### src/rtl/muldiv_pkg.sv
// muldiv_pkg
// Shared definitions for the multiply/divide unit: operation encodings used
// by the decoder and the unit, the controller state type, and small decode
// helpers so the unit and its users classify ops the same way.
// Optional feature macro: MULDIV_MADD_EN (multiply-accumulate ops), consumed
// by muldiv_unit; the encodings below exist in every build.
package muldiv_pkg;

    localparam logic [3:0] OP_MULT  = 4'd0;
    localparam logic [3:0] OP_MULTU = 4'd1;
    localparam logic [3:0] OP_DIV   = 4'd2;
    localparam logic [3:0] OP_DIVU  = 4'd3;
    localparam logic [3:0] OP_MTHI  = 4'd4;
    localparam logic [3:0] OP_MTLO  = 4'd5;
    localparam logic [3:0] OP_MADD  = 4'd8;
    localparam logic [3:0] OP_MADDU = 4'd9;
    localparam logic [3:0] OP_MSUB  = 4'd10;
    localparam logic [3:0] OP_MSUBU = 4'd11;

    typedef enum logic [1:0] {
        IDLE = 2'd0,
        CALC = 2'd1,
        FIX  = 2'd2
    } state_t;

    // Plain multiply/divide ops that always run through the iterative core.
    function automatic logic is_base_op(input logic [3:0] o);
        return (o == OP_MULT) || (o == OP_MULTU) || (o == OP_DIV) || (o == OP_DIVU);
    endfunction

    // Multiply-accumulate family (only honoured when the feature is built in).
    function automatic logic is_madd_op(input logic [3:0] o);
        return (o == OP_MADD) || (o == OP_MADDU) || (o == OP_MSUB) || (o == OP_MSUBU);
    endfunction

    function automatic logic is_msub_op(input logic [3:0] o);
        return (o == OP_MSUB) || (o == OP_MSUBU);
    endfunction

    function automatic logic is_div_op(input logic [3:0] o);
        return (o == OP_DIV) || (o == OP_DIVU);
    endfunction

    // Ops whose operands are two's complement and need a sign fix-up.
    function automatic logic is_signed_op(input logic [3:0] o);
        return (o == OP_MULT) || (o == OP_DIV) || (o == OP_MADD) || (o == OP_MSUB);
    endfunction

endpackage

### src/rtl/muldiv_step.sv
// muldiv_step
// One radix-2 iteration of the multiply/divide core, purely combinational.
// Operates on unsigned magnitudes held in a {hi, lo} register pair.
//   mode   in  0 = shift-add multiply, 1 = restoring shift-subtract divide
//   hi_in  in  partial product high half / partial remainder
//   lo_in  in  multiplier bits still to consume / dividend bits + quotient
//   opnd   in  multiplicand (multiply) or divisor (divide)
//   hi_out out next high half
//   lo_out out next low half
module muldiv_step #(
    parameter int WIDTH = 32
) (
    input  logic             mode,
    input  logic [WIDTH-1:0] hi_in,
    input  logic [WIDTH-1:0] lo_in,
    input  logic [WIDTH-1:0] opnd,
    output logic [WIDTH-1:0] hi_out,
    output logic [WIDTH-1:0] lo_out
);

    logic [WIDTH:0]   sum;
    logic [WIDTH:0]   shifted;
    logic [WIDTH-1:0] diff;

    // Multiply: add the multiplicand when the current multiplier bit is set,
    // then shift the whole pair right, letting the carry enter the top.
    // Divide: shift the pair left by one, try subtracting the divisor from
    // the widened partial remainder, keep the result only if it fits and
    // record the outcome as the next quotient bit. The difference can be
    // kept at WIDTH bits because a successful subtract is below the divisor.
    always_comb begin
        sum     = {1'b0, hi_in} + (lo_in[0] ? {1'b0, opnd} : {(WIDTH+1){1'b0}});
        shifted = {hi_in, lo_in[WIDTH-1]};
        diff    = shifted[WIDTH-1:0] - opnd;
        hi_out  = sum[WIDTH:1];
        lo_out  = {sum[0], lo_in[WIDTH-1:1]};
        if (mode) begin
            if (shifted >= {1'b0, opnd}) begin
                hi_out = diff;
                lo_out = {lo_in[WIDTH-2:0], 1'b1};
            end else begin
                hi_out = shifted[WIDTH-1:0];
                lo_out = {lo_in[WIDTH-2:0], 1'b0};
            end
        end
    end

endmodule

### src/rtl/muldiv_unit.sv
// muldiv_unit
// Iterative multiply/divide unit with the architectural HI/LO registers.
// MULT/MULTU/DIV/DIVU run for WIDTH+1 cycles under start/busy/done;
// MTHI/MTLO write HI/LO in the cycle start is seen.
// Optional feature macro: MULDIV_MADD_EN adds MADD/MADDU/MSUB/MSUBU, which
// accumulate the product into {HI,LO}; without it those encodings are ignored.
// Ports:
//   clk         in  clock
//   reset       in  synchronous active-high reset
//   start       in  launch op when idle
//   op          in  operation encoding (muldiv_pkg)
//   opr_a       in  rs: dividend / multiplicand / MTHI, MTLO source
//   opr_b       in  rt: divisor / multiplier
//   busy        out operation in flight
//   done        out one-cycle pulse, HI/LO updated this cycle
//   hi_rdata    out HI register
//   lo_rdata    out LO register
//   div_by_zero out sticky zero-divisor flag, cleared by the next start
module muldiv_unit
    import muldiv_pkg::*;
#(
    parameter int WIDTH = 32,
    parameter int CNT_W = $clog2(WIDTH + 1)
) (
    input  logic             clk,
    input  logic             reset,
    input  logic             start,
    input  logic [3:0]       op,
    input  logic [WIDTH-1:0] opr_a,
    input  logic [WIDTH-1:0] opr_b,
    output logic             busy,
    output logic             done,
    output logic [WIDTH-1:0] hi_rdata,
    output logic [WIDTH-1:0] lo_rdata,
    output logic             div_by_zero
);

`ifdef MULDIV_MADD_EN
    localparam bit MADD_EN = 1'b1;
`else
    localparam bit MADD_EN = 1'b0;
`endif

    state_t             state;
    state_t             next_state;
    logic [CNT_W-1:0]   cnt;
    logic [3:0]         op_q;
    logic [WIDTH-1:0]   acc_hi;
    logic [WIDTH-1:0]   acc_lo;
    logic [WIDTH-1:0]   opnd;
    logic [WIDTH-1:0]   a_raw;
    logic [WIDTH-1:0]   hi_q;
    logic [WIDTH-1:0]   lo_q;
    logic               neg_res;
    logic               neg_rem;
    logic               zero_div;
    logic               done_q;
    logic               dbz_q;

    logic               long_op;
    logic               move_op;
    logic               accept;
    logic               in_signed;
    logic               in_div;
    logic               sign_a;
    logic               sign_b;
    logic [WIDTH-1:0]   abs_a;
    logic [WIDTH-1:0]   abs_b;
    logic [WIDTH-1:0]   step_hi;
    logic [WIDTH-1:0]   step_lo;
    logic [WIDTH-1:0]   fix_hi;
    logic [WIDTH-1:0]   fix_lo;
    logic [2*WIDTH-1:0] prod_mag;
    logic [2*WIDTH-1:0] prod_signed;
    logic [2*WIDTH-1:0] hilo_old;
    logic [2*WIDTH-1:0] madd_sum;

    assign long_op   = is_base_op(op) || (MADD_EN && is_madd_op(op));
    assign move_op   = (op == OP_MTHI) || (op == OP_MTLO);
    assign accept    = start && (state == IDLE) && (long_op || move_op);
    assign in_signed = is_signed_op(op);
    assign in_div    = is_div_op(op);
    assign sign_a    = in_signed && opr_a[WIDTH-1];
    assign sign_b    = in_signed && opr_b[WIDTH-1];
    assign abs_a     = sign_a ? -opr_a : opr_a;
    assign abs_b     = sign_b ? -opr_b : opr_b;

    assign busy        = (state != IDLE);
    assign done        = done_q;
    assign hi_rdata    = hi_q;
    assign lo_rdata    = lo_q;
    assign div_by_zero = dbz_q;

    muldiv_step #(
        .WIDTH (WIDTH)
    ) u_step (
        .mode   (is_div_op(op_q)),
        .hi_in  (acc_hi),
        .lo_in  (acc_lo),
        .opnd   (opnd),
        .hi_out (step_hi),
        .lo_out (step_lo)
    );

    // Controller state register; reset aborts whatever is in flight.
    always_ff @(posedge clk) begin
        if (reset) begin
            state <= IDLE;
        end else begin
            state <= next_state;
        end
    end

    // Next-state: a recognised multi-cycle op leaves IDLE, the iteration
    // phase ends on the last counted step, and the sign fix-up takes one cycle.
    always_comb begin
        next_state = state;
        case (state)
            IDLE: if (start && long_op) next_state = CALC;
            CALC: if (cnt == CNT_W'(1)) next_state = FIX;
            FIX:  next_state = IDLE;
            default: next_state = IDLE;
        endcase
    end

    // Sign fix-up of the unsigned core result. The product is negated as a
    // whole 2*WIDTH value; for divide the quotient follows the operand signs
    // and the remainder follows the dividend. A zero divisor bypasses the
    // core result with the raw dividend and an all-ones quotient. Accumulate
    // ops fold the signed product into the current {HI,LO}, wrapping freely.
    always_comb begin
        prod_mag    = {acc_hi, acc_lo};
        prod_signed = neg_res ? -prod_mag : prod_mag;
        hilo_old    = {hi_q, lo_q};
        madd_sum    = hilo_old + prod_signed;
        fix_hi      = prod_signed[2*WIDTH-1:WIDTH];
        fix_lo      = prod_signed[WIDTH-1:0];
        if (is_div_op(op_q)) begin
            if (zero_div) begin
                fix_hi = a_raw;
                fix_lo = '1;
            end else begin
                fix_hi = neg_rem ? -acc_hi : acc_hi;
                fix_lo = neg_res ? -acc_lo : acc_lo;
            end
        end else if (MADD_EN && is_madd_op(op_q)) begin
            if (is_msub_op(op_q)) begin
                madd_sum = hilo_old - prod_signed;
            end
            fix_hi = madd_sum[2*WIDTH-1:WIDTH];
            fix_lo = madd_sum[WIDTH-1:0];
        end
    end

    // Datapath registers. In IDLE an accepted start either writes HI/LO
    // directly (moves) or captures magnitudes and signs for the core; the
    // divide places the dividend in the low half so it shifts into the
    // remainder, the multiply places the multiplier there so its bits are
    // consumed LSB first. HI/LO change only at the end of FIX, so a reset
    // mid-operation can never leave a partial result behind.
    always_ff @(posedge clk) begin
        if (reset) begin
            cnt      <= '0;
            op_q     <= '0;
            acc_hi   <= '0;
            acc_lo   <= '0;
            opnd     <= '0;
            a_raw    <= '0;
            hi_q     <= '0;
            lo_q     <= '0;
            neg_res  <= 1'b0;
            neg_rem  <= 1'b0;
            zero_div <= 1'b0;
            done_q   <= 1'b0;
            dbz_q    <= 1'b0;
        end else begin
            done_q <= 1'b0;
            case (state)
                IDLE: begin
                    if (accept) begin
                        dbz_q <= 1'b0;
                        if (op == OP_MTHI) begin
                            hi_q <= opr_a;
                        end else if (op == OP_MTLO) begin
                            lo_q <= opr_a;
                        end else begin
                            op_q     <= op;
                            cnt      <= CNT_W'(WIDTH);
                            acc_hi   <= '0;
                            acc_lo   <= in_div ? abs_a : abs_b;
                            opnd     <= in_div ? abs_b : abs_a;
                            a_raw    <= opr_a;
                            neg_res  <= sign_a ^ sign_b;
                            neg_rem  <= sign_a;
                            zero_div <= in_div && (opr_b == '0);
                        end
                    end
                end
                CALC: begin
                    acc_hi <= step_hi;
                    acc_lo <= step_lo;
                    cnt    <= cnt - CNT_W'(1);
                end
                FIX: begin
                    hi_q   <= fix_hi;
                    lo_q   <= fix_lo;
                    done_q <= 1'b1;
                    dbz_q  <= zero_div;
                end
                default: ;
            endcase
        end
    end

endmodule

### config.mk
export PLATFORM = ihp-sg13g2
export DESIGN_NAME = muldiv_unit
export DESIGN_NICKNAME = d
export VERILOG_FILES = /design/src/rtl/muldiv_pkg.sv /design/src/rtl/muldiv_step.sv /design/src/rtl/muldiv_unit.sv
export SDC_FILE = /design/constraint.sdc
export NUM_CORES = 1
export LEC_CHECK = 0
export BUFFER_PORTS_ARGS = -buffer_cell sg13g2_buf_2
export CAP_MARGIN = 0
export CORE_ASPECT_RATIO = 1.25
export CORE_UTILIZATION = 55
export CTS_BUF_LIST = sg13g2_buf_4 sg13g2_buf_8 sg13g2_buf_16
export CTS_CLUSTER_DIAMETER = 120
export CTS_CLUSTER_SIZE = 6
export DETAILED_ROUTE_END_ITERATION = 8
export PLACE_DENSITY = 0.79
export SETUP_SLACK_MARGIN = 0.3
export SLEW_MARGIN = 20
export SYNTH_ARGS = -nofsm -noshare
export SYNTH_HDL_FRONTEND = slang
export SYNTH_HIERARCHICAL = 1
export SYNTH_SLANG_ARGS = --single-unit
### constraint.sdc
create_clock -name clk -period 3 [get_ports clk]
set_clock_uncertainty 0.2 [all_clocks]
set_input_delay 0.6 -clock clk [delete_from_list [all_inputs] [get_ports clk]]
set_output_delay 0.6 -clock clk [all_outputs]
set_load 0.02 [all_outputs]
**Word level (Yosys, flattened, before mapping)**

Index checks and enable logic that the tools add are counted.

- Word-level logic and storage cells: 114
- Bits of input ports: 71
- Output and inout port bits: 67
- Register bits after elaboration: 209

- $lt $le $gt $ge: 1
- Eq/ne operators: 19
- Reductions and logical operators: 28
- Bitwise gates (word level): 3
- Mux-type cells: 41
- $add $sub $neg: 8

Operator list:

| cell | count |
|---|---|
| 2-to-1 mux 32 bit | 25 |
| case mux 32 bit (2 select lines) | 4 |
| negator 32 bit | 4 |
| 2-to-1 mux 64 bit | 1 |
| negator 64 bit | 1 |
| adder 32 x 33 -> 33 bit | 1 |
| greater-or-equal comparator 33 x 32 -> 1 bit | 1 |
| logical NOT 32 bit | 1 |
| subtractor 32 bit | 1 |
| 2-to-1 mux 6 bit | 3 |
| equality test 4 x 2 -> 1 bit, second input constant | 4 |
| inequality test 2 bit, second input constant | 6 |
| case mux 6 bit (2 select lines) | 1 |
| AND reduction 4 bit | 3 |
| logical OR 1 bit | 10 |
| equality test 4 x 3 -> 1 bit, second input constant | 2 |
| equality test 4 bit, second input constant | 2 |
| equality test 6 x 1 -> 1 bit, second input constant | 1 |
| logical AND 1 bit | 6 |
| nonzero test 2 bit | 3 |
| subtractor 6 x 1 -> 6 bit, second input constant | 1 |
| equality test 4 x 1 -> 1 bit, second input constant | 1 |
| logical NOT 4 bit | 1 |
| 2-to-1 mux 2 bit | 2 |
| other kinds (11) | 15 |

**Logic depth before layout (Yosys ltp)**

Gate-level depths: netlist of run 1.

- Word-level depth: 11
- Gate-level depth with buffers: 19
- Mapped depth without buffers: 15

**Hierarchy**

Netlist of run 1, hierarchy kept.

Modules (own cells, without submodules):

| module | area each (µm²) | cells each | seq. area each (µm²) | times used |
|---|---|---|---|---|
| muldiv_unit | 25329.2 | 1753 | 10189.7 | 1 |
| muldiv_step | 10290.4 | 993 | 0.0 | 1 |

**Least setup slack after synthesis of run 1**

Ideal clock, no wire load.

- Path type: register to register
- From: reg acc_hi[0]
- To: reg acc_hi[3]
- Data required time: 2681 ps
- Cell stages (with the launch flop): 18
- Library setup time: 119 ps
- Clock period less this slack: 2277 ps
- Arrival: 1958 ps
- Path buffers: 3
- Setup slack: 723 ps
- Cell sequence: dfrbpq_1 buf_16 nand2b_2 a221oi_1 o21ai_1 and3_2 o21ai_1 nand4_1 or3_1 a22oi_1 o21ai_1 buf_4 buf_8 nand3_1 xor2_1 a21oi_1 a22oi_1 inv_1

- Word-level cells in the longest chain between the ends: 4
- Elaborated cells between the ends (all ways): 6
- Those cells by class: add/sub: 2; order compare: 1; mux: 3

RTL lines:

| element | line | RTL |
|---|---|---|
| start, declared | muldiv_unit.sv:48 | `logic [WIDTH-1:0] acc_hi;` |
| start signal, assigned | muldiv_unit.sv:200 | `acc_hi <= step_hi;` |
| subtractor 32 bit or greater-or-equal comparator 33 x 32 -> 1 bit (tied branches) | muldiv_step.sv:34, muldiv_step.sv:38 |  |
| 2-to-1 mux 32 bit | muldiv_step.sv:38 | `if (shifted >= {1'b0, opnd}) begin` |
| 2-to-1 mux 32 bit (*) | muldiv_step.sv:37 | `if (mode) begin` |
| named net step_hi[3] | muldiv_unit.sv:69 | `logic [WIDTH-1:0] step_hi;` |
| case mux 32 bit (2 select lines) (*) | muldiv_unit.sv:178 | `case (state)` |

The timed path passes the listed nets; every way through them passes the cells marked *.
A chain may end at the register's enable or synchronous reset.

**Final worst setup path of run 1**

- From: reg acc_hi[8]
- To: reg acc_hi[21]

Same word-level chain as after synthesis.

==> impl_results.md, run 1 <==
- Final hold vios: 0
- Vias per cell: around 7.0
- CTS tree: built
- Synth Register Bits: around 210
- DP Worst Slack: about 0.18 ns
- Sw power: 0.00182 W
- Share of layout cells above drive strength 1: 0.106
- Slew headroom: 0.786
- Highest-count cells in the layout ignoring fill and taps: nand2_1, o21ai_1, buf_1
- Gr usage total: 0.149
- First-pass GRT wire length: 145 mm
- GRT overflow: 0
- Reg2reg start: acc_hi[8]
- Hold Path Sink: op_q[2]
- Average instance area after synthesis: roughly 13 um2
- DRT iter0 DRCs: 2,368
- Least-Margin Pin Slew: ~0.54 ns
- Tmin final: between 2 and 3 ns
- Setup TNS: 0 ns
- Post-Synthesis Cell Area: 35,600 um2
- Rows: 74
- Area grow syn2layout: 12.3%
- I/O pins: 138
- Commonest non-fill, non-tap cell in the layout: nand2_1
- Status: finished, final reports clean
- # H-tree levels: 3
- Ys Warns: 4
- Routed via count: 21.7k
- Inserted Clock Buffers: 44
- Clk sinks: ~210
- Tap Cells: 0
- DIE AREA: ~84,000 um2
- Initial DRT Pass Iterations: 5
- Netlist cell types: 40
- Routability cong.: roughly 0.58
- Largest net degree at the start of global routing: 9
- Clock power frac: 0.402
- Cell Pwr Density: 212 nW/um2
- Detailed-route DRC error count: 0
- Peak VDD IR: between 0.004 and 0.005 V
- Hold Path Cell Cnt: 1
- Detailed Place HPWL: 78.7 mm
- Max Clock Freq: between 300 and 400 MHz
- Max-fanout violation count: 0
- Part of the cycle the worst path needs: 0.863
- Drt wl/cell: 31.4 um
- Max-cap check violation count: 0
- Worst Path Required: slightly below 3 ns
- Power Internal: between 0.006 and 0.007 W
- Sw Ratio: 0.215
- Logic pwr share: 0.136
- Reg2reg end: acc_hi[21]
- RSZ-0062 raised after global routing: true
- Vias in the first global route: between 15k and 20k
- Mapped Cells: about 2.7k
- Static leakage: ~1700 nW
- ANT cells: 0
- Die W: 263 um
- Worst hold path class: reg -> reg
- Reg power frac: 0.462
- Die Y-Extent: approximately 320 um
- Design area: ~40,000 um2
- Core area: 63,500 um2
- Dpl cell area: 37,200 um2
- Final Max Slew Viols: 0
- Register area share after synthesis: 0.286
- Worst setup SP type: flip-flop
- R2R Setup Slk: just over 0.4 ns
- Final setup violation count: 0
- Setup WS post-layout: 0.410 ns
- Reg2Reg Depth: 17
- Clock-pin slew on the worst setup and hold paths: around 0.020 ns
- Min-delay src: op_q[2]
- CTS root buf: buf_16
- Total Nets Final: between 3k and 4k
- CP max FO: 8
- Clock buffer depth: 3
- Crit Path Class: reg -> reg
- Final wirelength: between 90 and 100 mm
- Main synth FF type: dfrbpq_1
- Port Buffer Count: 137
- Initial core utilization: 0.561
- Worst Setup End Kind: flip-flop
- Latest clock arrival within the worst-skew pair: 0.27 ns
- Critical path data arrival time: between 2 and 3 ns
- Layout Utilization: 0.630
- ANT nets after route: 0
- Initial antenna violation count: 0
## logic make-up after synthesis
logic type / Yosys count / synth area share
XOR/XNOR: 251 / 0.102
AND/OR/NAND/NOR: 1004 / 0.249
flip-flops: 208 / 0.286
multiplexers: 97 / 0.0494
other: 1 / 0.000204
AO/OA/AOI/OAI: 719 / 0.201
buffers and inverters: 466 / 0.112
## metal layers
metal,global-route usage,wire length (um),vias up,share of wire
Metal4,0.0335,14400,21,0.15
Metal5,0.0000824,119,-,0.0012
Metal3,0.210,39300,1596,0.40
Metal1,-,-,10058,-
Metal2,0.371,44200,10054,0.45
## Yosys cell counts, drive strengths merged (75+ instances only)
cell type | number | share of area
nor3 | 81 | 0.022
a22oi | 114 | 0.035
buf | 342 | 0.093
mux2 | 97 | 0.049
xor2 | 92 | 0.037
xnor2 | 159 | 0.065
a21oi | 234 | 0.061
o21ai | 287 | 0.073
inv | 124 | 0.019
nand2 | 336 | 0.070
dfrbpq | 208 | 0.29
nor2 | 205 | 0.042
nand3 | 75 | 0.019
## state kept, by name, summed over array words and instances (netlist names), 2 cells and up
register  count
a_raw        32
acc_hi       32
acc_lo       32
hi_rdata     32
lo_rdata     32
opnd         32
cnt           6
op_q          3
state         2
## critical path, cell delays in order, from the launching register on
cell and delay (ns):
dfrbpq_1 0.20, buf_1 0.15, buf_2 0.19, a22oi_1 0.13, a21oi_1 0.06, a21oi_1 0.17
nor3_1 0.09, o21ai_1 0.19, buf_1 0.12, nand3_1 0.24, nand2_1 0.11, a21o_1 0.12
o21ai_1 0.05, a21oi_1 0.11, xnor2_1 0.13, a21oi_2 0.08, a22oi_1 0.09, inv_1 0.04
## timing repair
action,in CTS,in global routing
hold buffers,0,0
gates resized for setup,4,81
pin swaps,3,42
endpoints found under the setup margin,22,31
setup buffers,3,30
gates cloned,0,0
## worst max path at each step
stage               startpoint         end  slack [ns]  cells past startpoint
CTS                   opnd[17]  acc_hi[28]        0.31                     17
global placement     acc_lo[0]  acc_hi[27]        0.20                     16
floorplan            acc_hi[0]   acc_hi[3]        0.72                     17
global route           opnd[5]  acc_hi[28]        0.25                     16
finish               acc_hi[8]  acc_hi[21]        0.41                     17
detailed placement   acc_lo[0]  acc_hi[27]        0.18                     16
## power by group through the flow
stage	Sequential (W)	Combinational, W	Clock (W)
after floorplan	0.00391	0.000864	0
after global placement	0.00393	0.00106	0
final	0.00391	0.00115	0.00340
after global routing	0.00391	0.00124	0.00350
after detailed placement	0.00393	0.00108	0
after CTS	0.00390	0.00109	0.00339
## metrics by stage
stage	total power [W]	cells	hold slack [ns]
global route	0.00865	3123	0.0912
finish	0.00846	3123	0.0824
global placement	0.00498	3040	0.0684
CTS	0.00838	3093	0.0794
floorplan	0.00477	2953	0.0522
detailed placement	0.00501	3040	0.0652
## cell type report
| cell class | instances | area, um2 |
|---|---|---|
| fillers | 3328 | 23500 |
| clock inverters | 1 | 7.26 |
| multi-input cells | 2071 | 21500 |
| repair buffers | 462 | 3810 |
| flip-flops and latches | 208 | 10200 |
| clock buffers | 49 | 2220 |
| tie cells | 208 | 1510 |
| inverters | 124 | 695 |
No activity file was read; power rests on OpenSTA's default activity.
==> run 2: changes to the inputs <==
Settings changed: ABC_AREA from default to 1, CORE_UTILIZATION 55 to 40, PLACE_DENSITY 0.79 to 0.6.
==> run 2 against run 1 <==
The run now ends with negative setup slack unresolved; first-iteration DRC count fell by 16%; critical endpoint is now acc_hi[2]; die area rose by 22%; combinational power rose by 47%; sequential power barely moved; synthesized area fell by 9.2%; non-clock buffer count rose by 414; power rose by 6.8%; final cell count rose by 16%; worst hold slack barely moved; clock power barely moved.
==> impl_results.md, run 2 <==
- Max-fanout violation count: 0 (unchanged)
- Netlist cell types: 36 (was 40)
- Multi-input gate area: 19,100 um2 (was 21,500 um2)
- I/O pins: 138 (unchanged)
- Sw power: 0.00202 W (was 0.00182 W)
- Most used cell, CP: buf_1 (was a21oi_1)
- Reg power frac: 0.433 (was 0.462)
- Power Internal: 0.00701 W (was 0.00664 W)
- Clk sinks: 208 (unchanged)
- Final hold vios: 0 (unchanged)
- Sw Ratio: 0.224 (was 0.215)
- Clock power frac: 0.380 (was 0.402)
- Worst hold path class: reg -> reg (unchanged)
- Post-synth top cells: nand2_1, o21ai_1, a21oi_1 (unchanged)
- Max Clock Freq: 255 MHz (was 386 MHz)
- CTS tree: built (unchanged)
- Count leader, synth: nand2_1 (unchanged)
- CP startpoint: acc_hi[1] (was acc_hi[8])
- DRT iter0 DRCs: 1,980 (was 2,368)
- ANT cells: 0 (unchanged)
- Hold_ws: 0.0823 ns (was 0.0824 ns)
- Clock buffer depth: 3 (unchanged)
- Crit Path Class: reg -> reg (unchanged)
- ANT nets after route: 0 (unchanged)
- Metal2 wire length: 50.7 mm (was 44.2 mm)
- Latest clock arrival within the worst-skew pair: 0.27 ns (about the same)
- # H-tree levels: 3 (unchanged)
- Initial DRT Pass Iterations: 5 (unchanged)
- DIE AREA: 102,000 um2 (was 83,900 um2)
- Logic pwr share: 0.188 (was 0.136)
- Fillers: 4,751 (was 3,328)
- Critical path's slowest cell: dfrbpq_2 (was nand3_1)
- Cell Pwr Density: 214 nW/um2 (was 212 nW/um2)
- Min-delay src: op_q[3] (was op_q[2])
- Pwr Total: 0.00903 W (was 0.00846 W)
- Final wirelength: 104 mm (was 98.1 mm)
- CP top delay family: buffers and inverters (was compound AO/OA/AOI/OAI gates)
- Clock-pin slew on the worst setup and hold paths: 0.02 ns (about the same)
- Largest stage delay, worst path: 0.19 ns (was 0.24 ns)
- Hold-fix buffers at CTS: 0 (unchanged)
- Routed length on Metal3: 42.5 mm (was 39.3 mm)
- Average instance area after synthesis: 12.0 um2 (was 13.0 um2)
- Status: finished, violations left (was finished, final reports clean)
- Top cells by area, synth: dfrbpq_1, nand2_1, o21ai_1, a21oi_1, xnor2_1 (was dfrbpq_1, o21ai_1, nand2_1, xnor2_1, a21oi_1)
- RSZ-0062 raised after global routing: true (unchanged)
- GRT overflow: 0 (unchanged)
- Commonest non-fill, non-tap cell in the layout: buf_1 (was nand2_1)
- Initial antenna violation count: 0 (unchanged)
- Worst setup SP type: flip-flop (unchanged)
- Reg2reg start: acc_hi[1] (was acc_hi[8])
- Largest net degree at the start of global routing: 9 (unchanged)
- Share of layout cells above drive strength 1: 0.152 (was 0.106)
- Metal4 routed WL: 10.1 mm (was 14.4 mm)
- Critical path data arrival time: 3.87 ns (was 2.54 ns)
- Critical path buffers and inverters: 40 (was 4)
- Tap Cells: 0 (unchanged)
- Ys Warns: 4 (unchanged)
- Placed cells: 3,270 (was 3,040)
- Core area: 79,700 um2 (was 63,500 um2)
- Tmin final: 3.93 ns (was 2.59 ns)
- Port Buffer Count: 137 (unchanged)
- Post-Synthesis Cell Area: 32,400 um2 (was 35,600 um2)
- Least-Margin Pin Slew: 0.428 ns (was 0.536 ns)
- Total Nets Final: 3,677 (was 3,190)
- DP Worst Slack: -0.416 ns (was 0.183 ns)
- Layout Utilization: 0.531 (was 0.630)
- Static leakage: 2560 nW (was 1690 nW)
- Register area share after synthesis: 0.315 (was 0.286)
- Max-cap check violation count: 0 (unchanged)
- Slew headroom: 0.829 (was 0.786)
- Detailed Place HPWL: 80.6 mm (was 78.7 mm)
- Area grow syn2layout: 30.7% (was 12.3%)
- Synth Register Bits: 208 (unchanged)
- Gr usage total: 0.126 (was 0.149)
- Routability cong.: 0.583 (was 0.580)
- Setup WS post-layout: -0.928 ns (was 0.410 ns)
- Peak VDD IR: 0.00739 V (was 0.00472 V)
- Mapped Cells: 2,700 (was 2,746)
- Final Non-Filler Cells: 3,617 (was 3,123)
- Seq. cell area: 10,200 um2 (about the same)
- Final Max Slew Viols: 0 (unchanged)
- Inserted Clock Buffers: 44 (unchanged)
- Detailed-route DRC error count: 0 (unchanged)
- Vias in the first global route: 20.3k (was 19.9k)
- CP max FO: 2 (was 8)
- Worst Path Required: 2.95 ns (about the same)
- Highest-count cells in the layout ignoring fill and taps: buf_1, nand2_1, o21ai_1 (was nand2_1, o21ai_1, buf_1)
- Yosys top cell area share: 0.315 (was 0.286)
- Final setup violation count: 46 (was 0)
- Rows: 83 (was 74)
- Main synth FF type: dfrbpq_1 (unchanged)
- Die W: 289 um (was 263 um)
- Failing checks: negative setup slack
- Routed via count: 22.5k (was 21.7k)
- Die Y-Extent: 353 um (was 320 um)
- Initial core utilization: 0.406 (was 0.561)
- CTS root buf: buf_16 (unchanged)
- Worst Setup End Kind: flip-flop (unchanged)
- First-pass GRT wire length: 148 mm (was 145 mm)
- Part of the cycle the worst path needs: 1.31 (was 0.863)
- Area leader, netlist: dfrbpq_1 (unchanged)
- Drt wl/cell: 28.6 um (was 31.4 um)
- Vias per cell: 6.23 (was 6.96)
[run 2: cell count changes in the layout (fill, tap and decap cells not counted), moves of 27 or more]
cell      change
inv_1       +138
and2_1       -27
a221oi_1     -54
mux2_1       -97
a21oi_2      +56
buf_1       +354
nand2_2     +100
xnor2_1      -47
a21oi_1      +47
buf_2        +32
xor2_1       -79
nand3_1      +80
or2_1        -27
[run 2: stage by stage]
stage	instance area [um2]	TNS, ns
final	42300	-22.66
after global routing	42300	-35.93
after CTS	40600	-10.16
after detailed placement	36600	-12.62
after global placement	36600	-9.85
after floorplan	33900	-0.386
[run 2: worst paths after layout]
path	to	slack, ns	depth (start not counted)
worst min register to register	op_q[3]	0.08	1
worst max-delay path	acc_hi[2]	-0.93	47
worst min-delay path	op_q[3]	0.08	1
worst max register to register	acc_hi[2]	-0.93	47
[run 2: power by group through the flow]
| stage | logic (W) | clock network, W | registers (W) |
|---|---|---|---|
| after floorplan | 0.000769 | 0 | 0.00392 |
| after global placement | 0.00114 | 0 | 0.00393 |
| after detailed placement | 0.00116 | 0 | 0.00394 |
| after CTS | 0.00137 | 0.00343 | 0.00391 |
| after global routing | 0.00182 | 0.00355 | 0.00392 |
| final | 0.00169 | 0.00343 | 0.00391 |
[run 2: cell families (layout without fill, tap and decap cells)]
logic type | count (synthesis) | in the layout | share of synthesized area
other cells | 1 | 208 | 0.000224
compound gates | 793 | 793 | 0.236
xor+xnor | 125 | 125 | 0.0561
buf+inv | 485 | 1195 | 0.109
simple gates | 1088 | 1088 | 0.283
flops | 208 | 208 | 0.315
[run 2: repair_timing]
action | in CTS | in global routing
gates resized for setup | 51 | 173
pin swaps | 41 | 97
endpoints found under the setup margin | 66 | 86
setup buffers | 184 | 106
[run 2: layout make-up]
class / instances / area share
multi-input combinational: 2006 / 0.453
sequential: 208 / 0.241
timing repair buffer: 876 / 0.182
clock buffer: 49 / 0.0526
tie: 208 / 0.0357
inverter: 262 / 0.0352
clock inverter: 8 / 0.00107
[run 2: metal layers]
| layer | vias up | share of wire | GRT usage |
|---|---|---|---|
| Metal3 | 1330 | 0.41 | 0.186 |
| Metal4 | 16 | 0.098 | 0.00882 |
| Metal2 | 10386 | 0.49 | 0.324 |
| Metal5 | - | 0.0010 | 0 |
| Metal1 | 10800 | - | - |
==> run 3: changes to the inputs <==
Clock period 3 ns to 4.79 ns, I/O delays scaled along.
==> run 3 against run 2 <==
Via count shrank 12%; sequential cell count did not move; first-iteration DRC count decreased by 25%; the flow now finishes without violations.
==> impl_results.md, run 3 (same netlist as run 2, synthesis figures left out) <==
- Status: finished, final reports clean (was finished, violations left)
- Reg2reg start: acc_hi[0] (was acc_hi[1])
- Metal2 wire length: 45.9 mm (was 50.7 mm)
- Fillers: 5,019 (was 4,751)
- Final Max Slew Viols: 0 (unchanged)
- CP max FO: 8 (was 2)
- Peak VDD IR: 0.00355 V (was 0.00739 V)
- Core area: 79,700 um2 (unchanged)
- CP startpoint: acc_hi[0] (was acc_hi[1])
- CTS resizes: 0 (was 51)
- Routed length on Metal3: 40.3 mm (was 42.5 mm)
- Share of layout cells above drive strength 1: 0.102 (was 0.152)
- Final setup violation count: 0 (was 46)
- Vias per cell: 6.40 (was 6.23)
- Critical path data arrival time: 3.90 ns (was 3.87 ns)
- Area grow syn2layout: 14.4% (was 30.7%)
- Setup TNS: 0 ns (was -22.66 ns)
- Clk sinks: 208 (unchanged)
- Slew headroom: 0.730 (was 0.829)
- Reg2reg end: acc_hi[6] (was acc_hi[2])
- Clock buffer depth: 3 (unchanged)
- Multi-input gate area: 18,600 um2 (was 19,100 um2)
- Detailed Place HPWL: 78.3 mm (was 80.6 mm)
- First-pass GRT wire length: 138 mm (was 148 mm)
- Commonest non-fill, non-tap cell in the layout: nand2_1 (was buf_1)
- Gr usage total: 0.118 (was 0.126)
- CTS root buf: buf_16 (unchanged)
- ANT nets after route: 0 (unchanged)
- Latest clock arrival within the worst-skew pair: 0.27 ns (about the same)
- Setup Buffers After CTS: 0 (was 184)
- Max-fanout violation count: 0 (unchanged)
- Seq. cell area: 10,200 um2 (about the same)
- Die W: 289 um (unchanged)
- Worst Path Required: 4.73 ns (was 2.95 ns)
- Initial core utilization: 0.406 (unchanged)
- Total Nets Final: 3,175 (was 3,677)
- Critical path's slowest cell: dfrbpq_1 (was dfrbpq_2)
- Least-Margin Pin Slew: 0.677 ns (was 0.428 ns)
- Worst Setup End Kind: flip-flop (unchanged)
- Routability cong.: 0.603 (was 0.583)
- Largest net degree at the start of global routing: 9 (unchanged)
- Highest-count cells in the layout ignoring fill and taps: nand2_1, o21ai_1, a21oi_1 (was buf_1, nand2_1, o21ai_1)
- DRT iter0 DRCs: 1,490 (was 1,980)
- Hold-fix buffers at CTS: 0 (unchanged)
- Port Buffer Count: 137 (unchanged)
- Reg2Reg Depth: 41 (was 47)
- Detailed-route DRC error count: 0 (unchanged)
- Inserted Clock Buffers: 44 (unchanged)
- Max-cap check violation count: 0 (unchanged)
- R2R Setup Slk: 0.83 ns (was -0.93 ns)
- Die Y-Extent: 353 um (unchanged)
- Routed via count: 19.9k (was 22.5k)
- Max Clock Freq: 252 MHz (was 255 MHz)
- Setup WS post-layout: 0.828 ns (was -0.928 ns)
- Metal4 routed WL: 7.52 mm (was 10.1 mm)
- Final wirelength: 93.9 mm (was 104 mm)
- # H-tree levels: 3 (unchanged)
- Rows: 83 (unchanged)
- Crit Path Class: reg -> reg (unchanged)
- CTS tree: built (unchanged)
- Part of the cycle the worst path needs: 0.827 (was 1.31)
- Initial DRT Pass Iterations: 5 (unchanged)
- CP endpoint: acc_hi[6] (was acc_hi[2])
- Vias in the first global route: 18.9k (was 20.3k)
- RSZ-0062 raised after global routing: false (was true)
- Static leakage: 2810 nW (was 2560 nW)
- Clock-pin slew on the worst setup and hold paths: 0.02 ns (about the same)
- DIE AREA: 102,000 um2 (unchanged)
- DP Worst Slack: 0.890 ns (was -0.416 ns)
- Final hold vios: 0 (unchanged)
- Worst setup SP type: flip-flop (unchanged)
- Cell Pwr Density: 141 nW/um2 (was 214 nW/um2)
- I/O pins: 138 (unchanged)
- ANT cells: 0 (unchanged)
- GRT overflow: 0 (unchanged)
- Tap Cells: 0 (unchanged)
- Tmin final: 3.96 ns (was 3.93 ns)
- Largest stage delay, worst path: 0.31 ns (was 0.19 ns)
- Initial antenna violation count: 0 (unchanged)
- Drt wl/cell: 30.2 um (was 28.6 um)
- Worst hold path class: reg -> reg (unchanged)
run 3: routing by layer:
layer	global-route usage	part of all wire
Metal5	0	0.00085
Metal4	0.0105	0.080
Metal3	0.180	0.43
Metal2	0.293	0.49
run 3: final cells by class:
| cell class | count | area share |
|---|---|---|
| tie cells | 208 | 0.0408 |
| flip-flops and latches | 208 | 0.275 |
| repair buffers | 374 | 0.0802 |
| clock inverters | 2 | 0.000294 |
| multi-input cells | 2006 | 0.503 |
| inverters | 262 | 0.0399 |
| clock buffers | 49 | 0.0601 |
run 3: critical path, delay by kind of cell (launching register included):
family / cells / cell delay (ns)
AOI/OAI and AO/OA: 4 / 0.31
and+or+nand+nor: 34 / 2.51
DFF: 1 / 0.31
buffers and inverters: 3 / 0.50
run 3: worst min path at each step:
stage | startpoint | to | cells after the start
floorplan | op_q[2] | op_q[2] | 1
global placement | op_q[2] | op_q[2] | 1
detailed placement | op_q[3] | op_q[3] | 1
CTS | op_q[3] | op_q[3] | 1
global route | op_q[2] | op_q[2] | 1
finish | op_q[2] | op_q[2] | 1
run 3: metrics by stage:
| step | instance area, um2 | instances | hold WS [ns] | utilization | total power (W) |
|---|---|---|---|---|---|
| after floorplan | 33900 | 2907 | 0.0650 | - | 0.00293 |
| after global placement | 34800 | 3058 | 0.0750 | 0.437 | 0.00307 |
| after detailed placement | 34800 | 3058 | 0.0840 | 0.437 | 0.00308 |
| after CTS | 37000 | 3109 | 0.0902 | 0.465 | 0.00521 |
| after global routing | 37000 | 3109 | 0.0979 | 0.465 | 0.00536 |
| final | 37000 | 3109 | 0.0873 | 0.465 | 0.00522 |
run 3: power by group:
part / total, W / switching (W) / internal (W)
registers: 0.00245 / 0.0000349 / 0.00242
clock network: 0.00215 / 0.000658 / 0.00149
logic: 0.000626 / 0.000439 / 0.000187
total: 0.00522 / 0.00113 / 0.00409
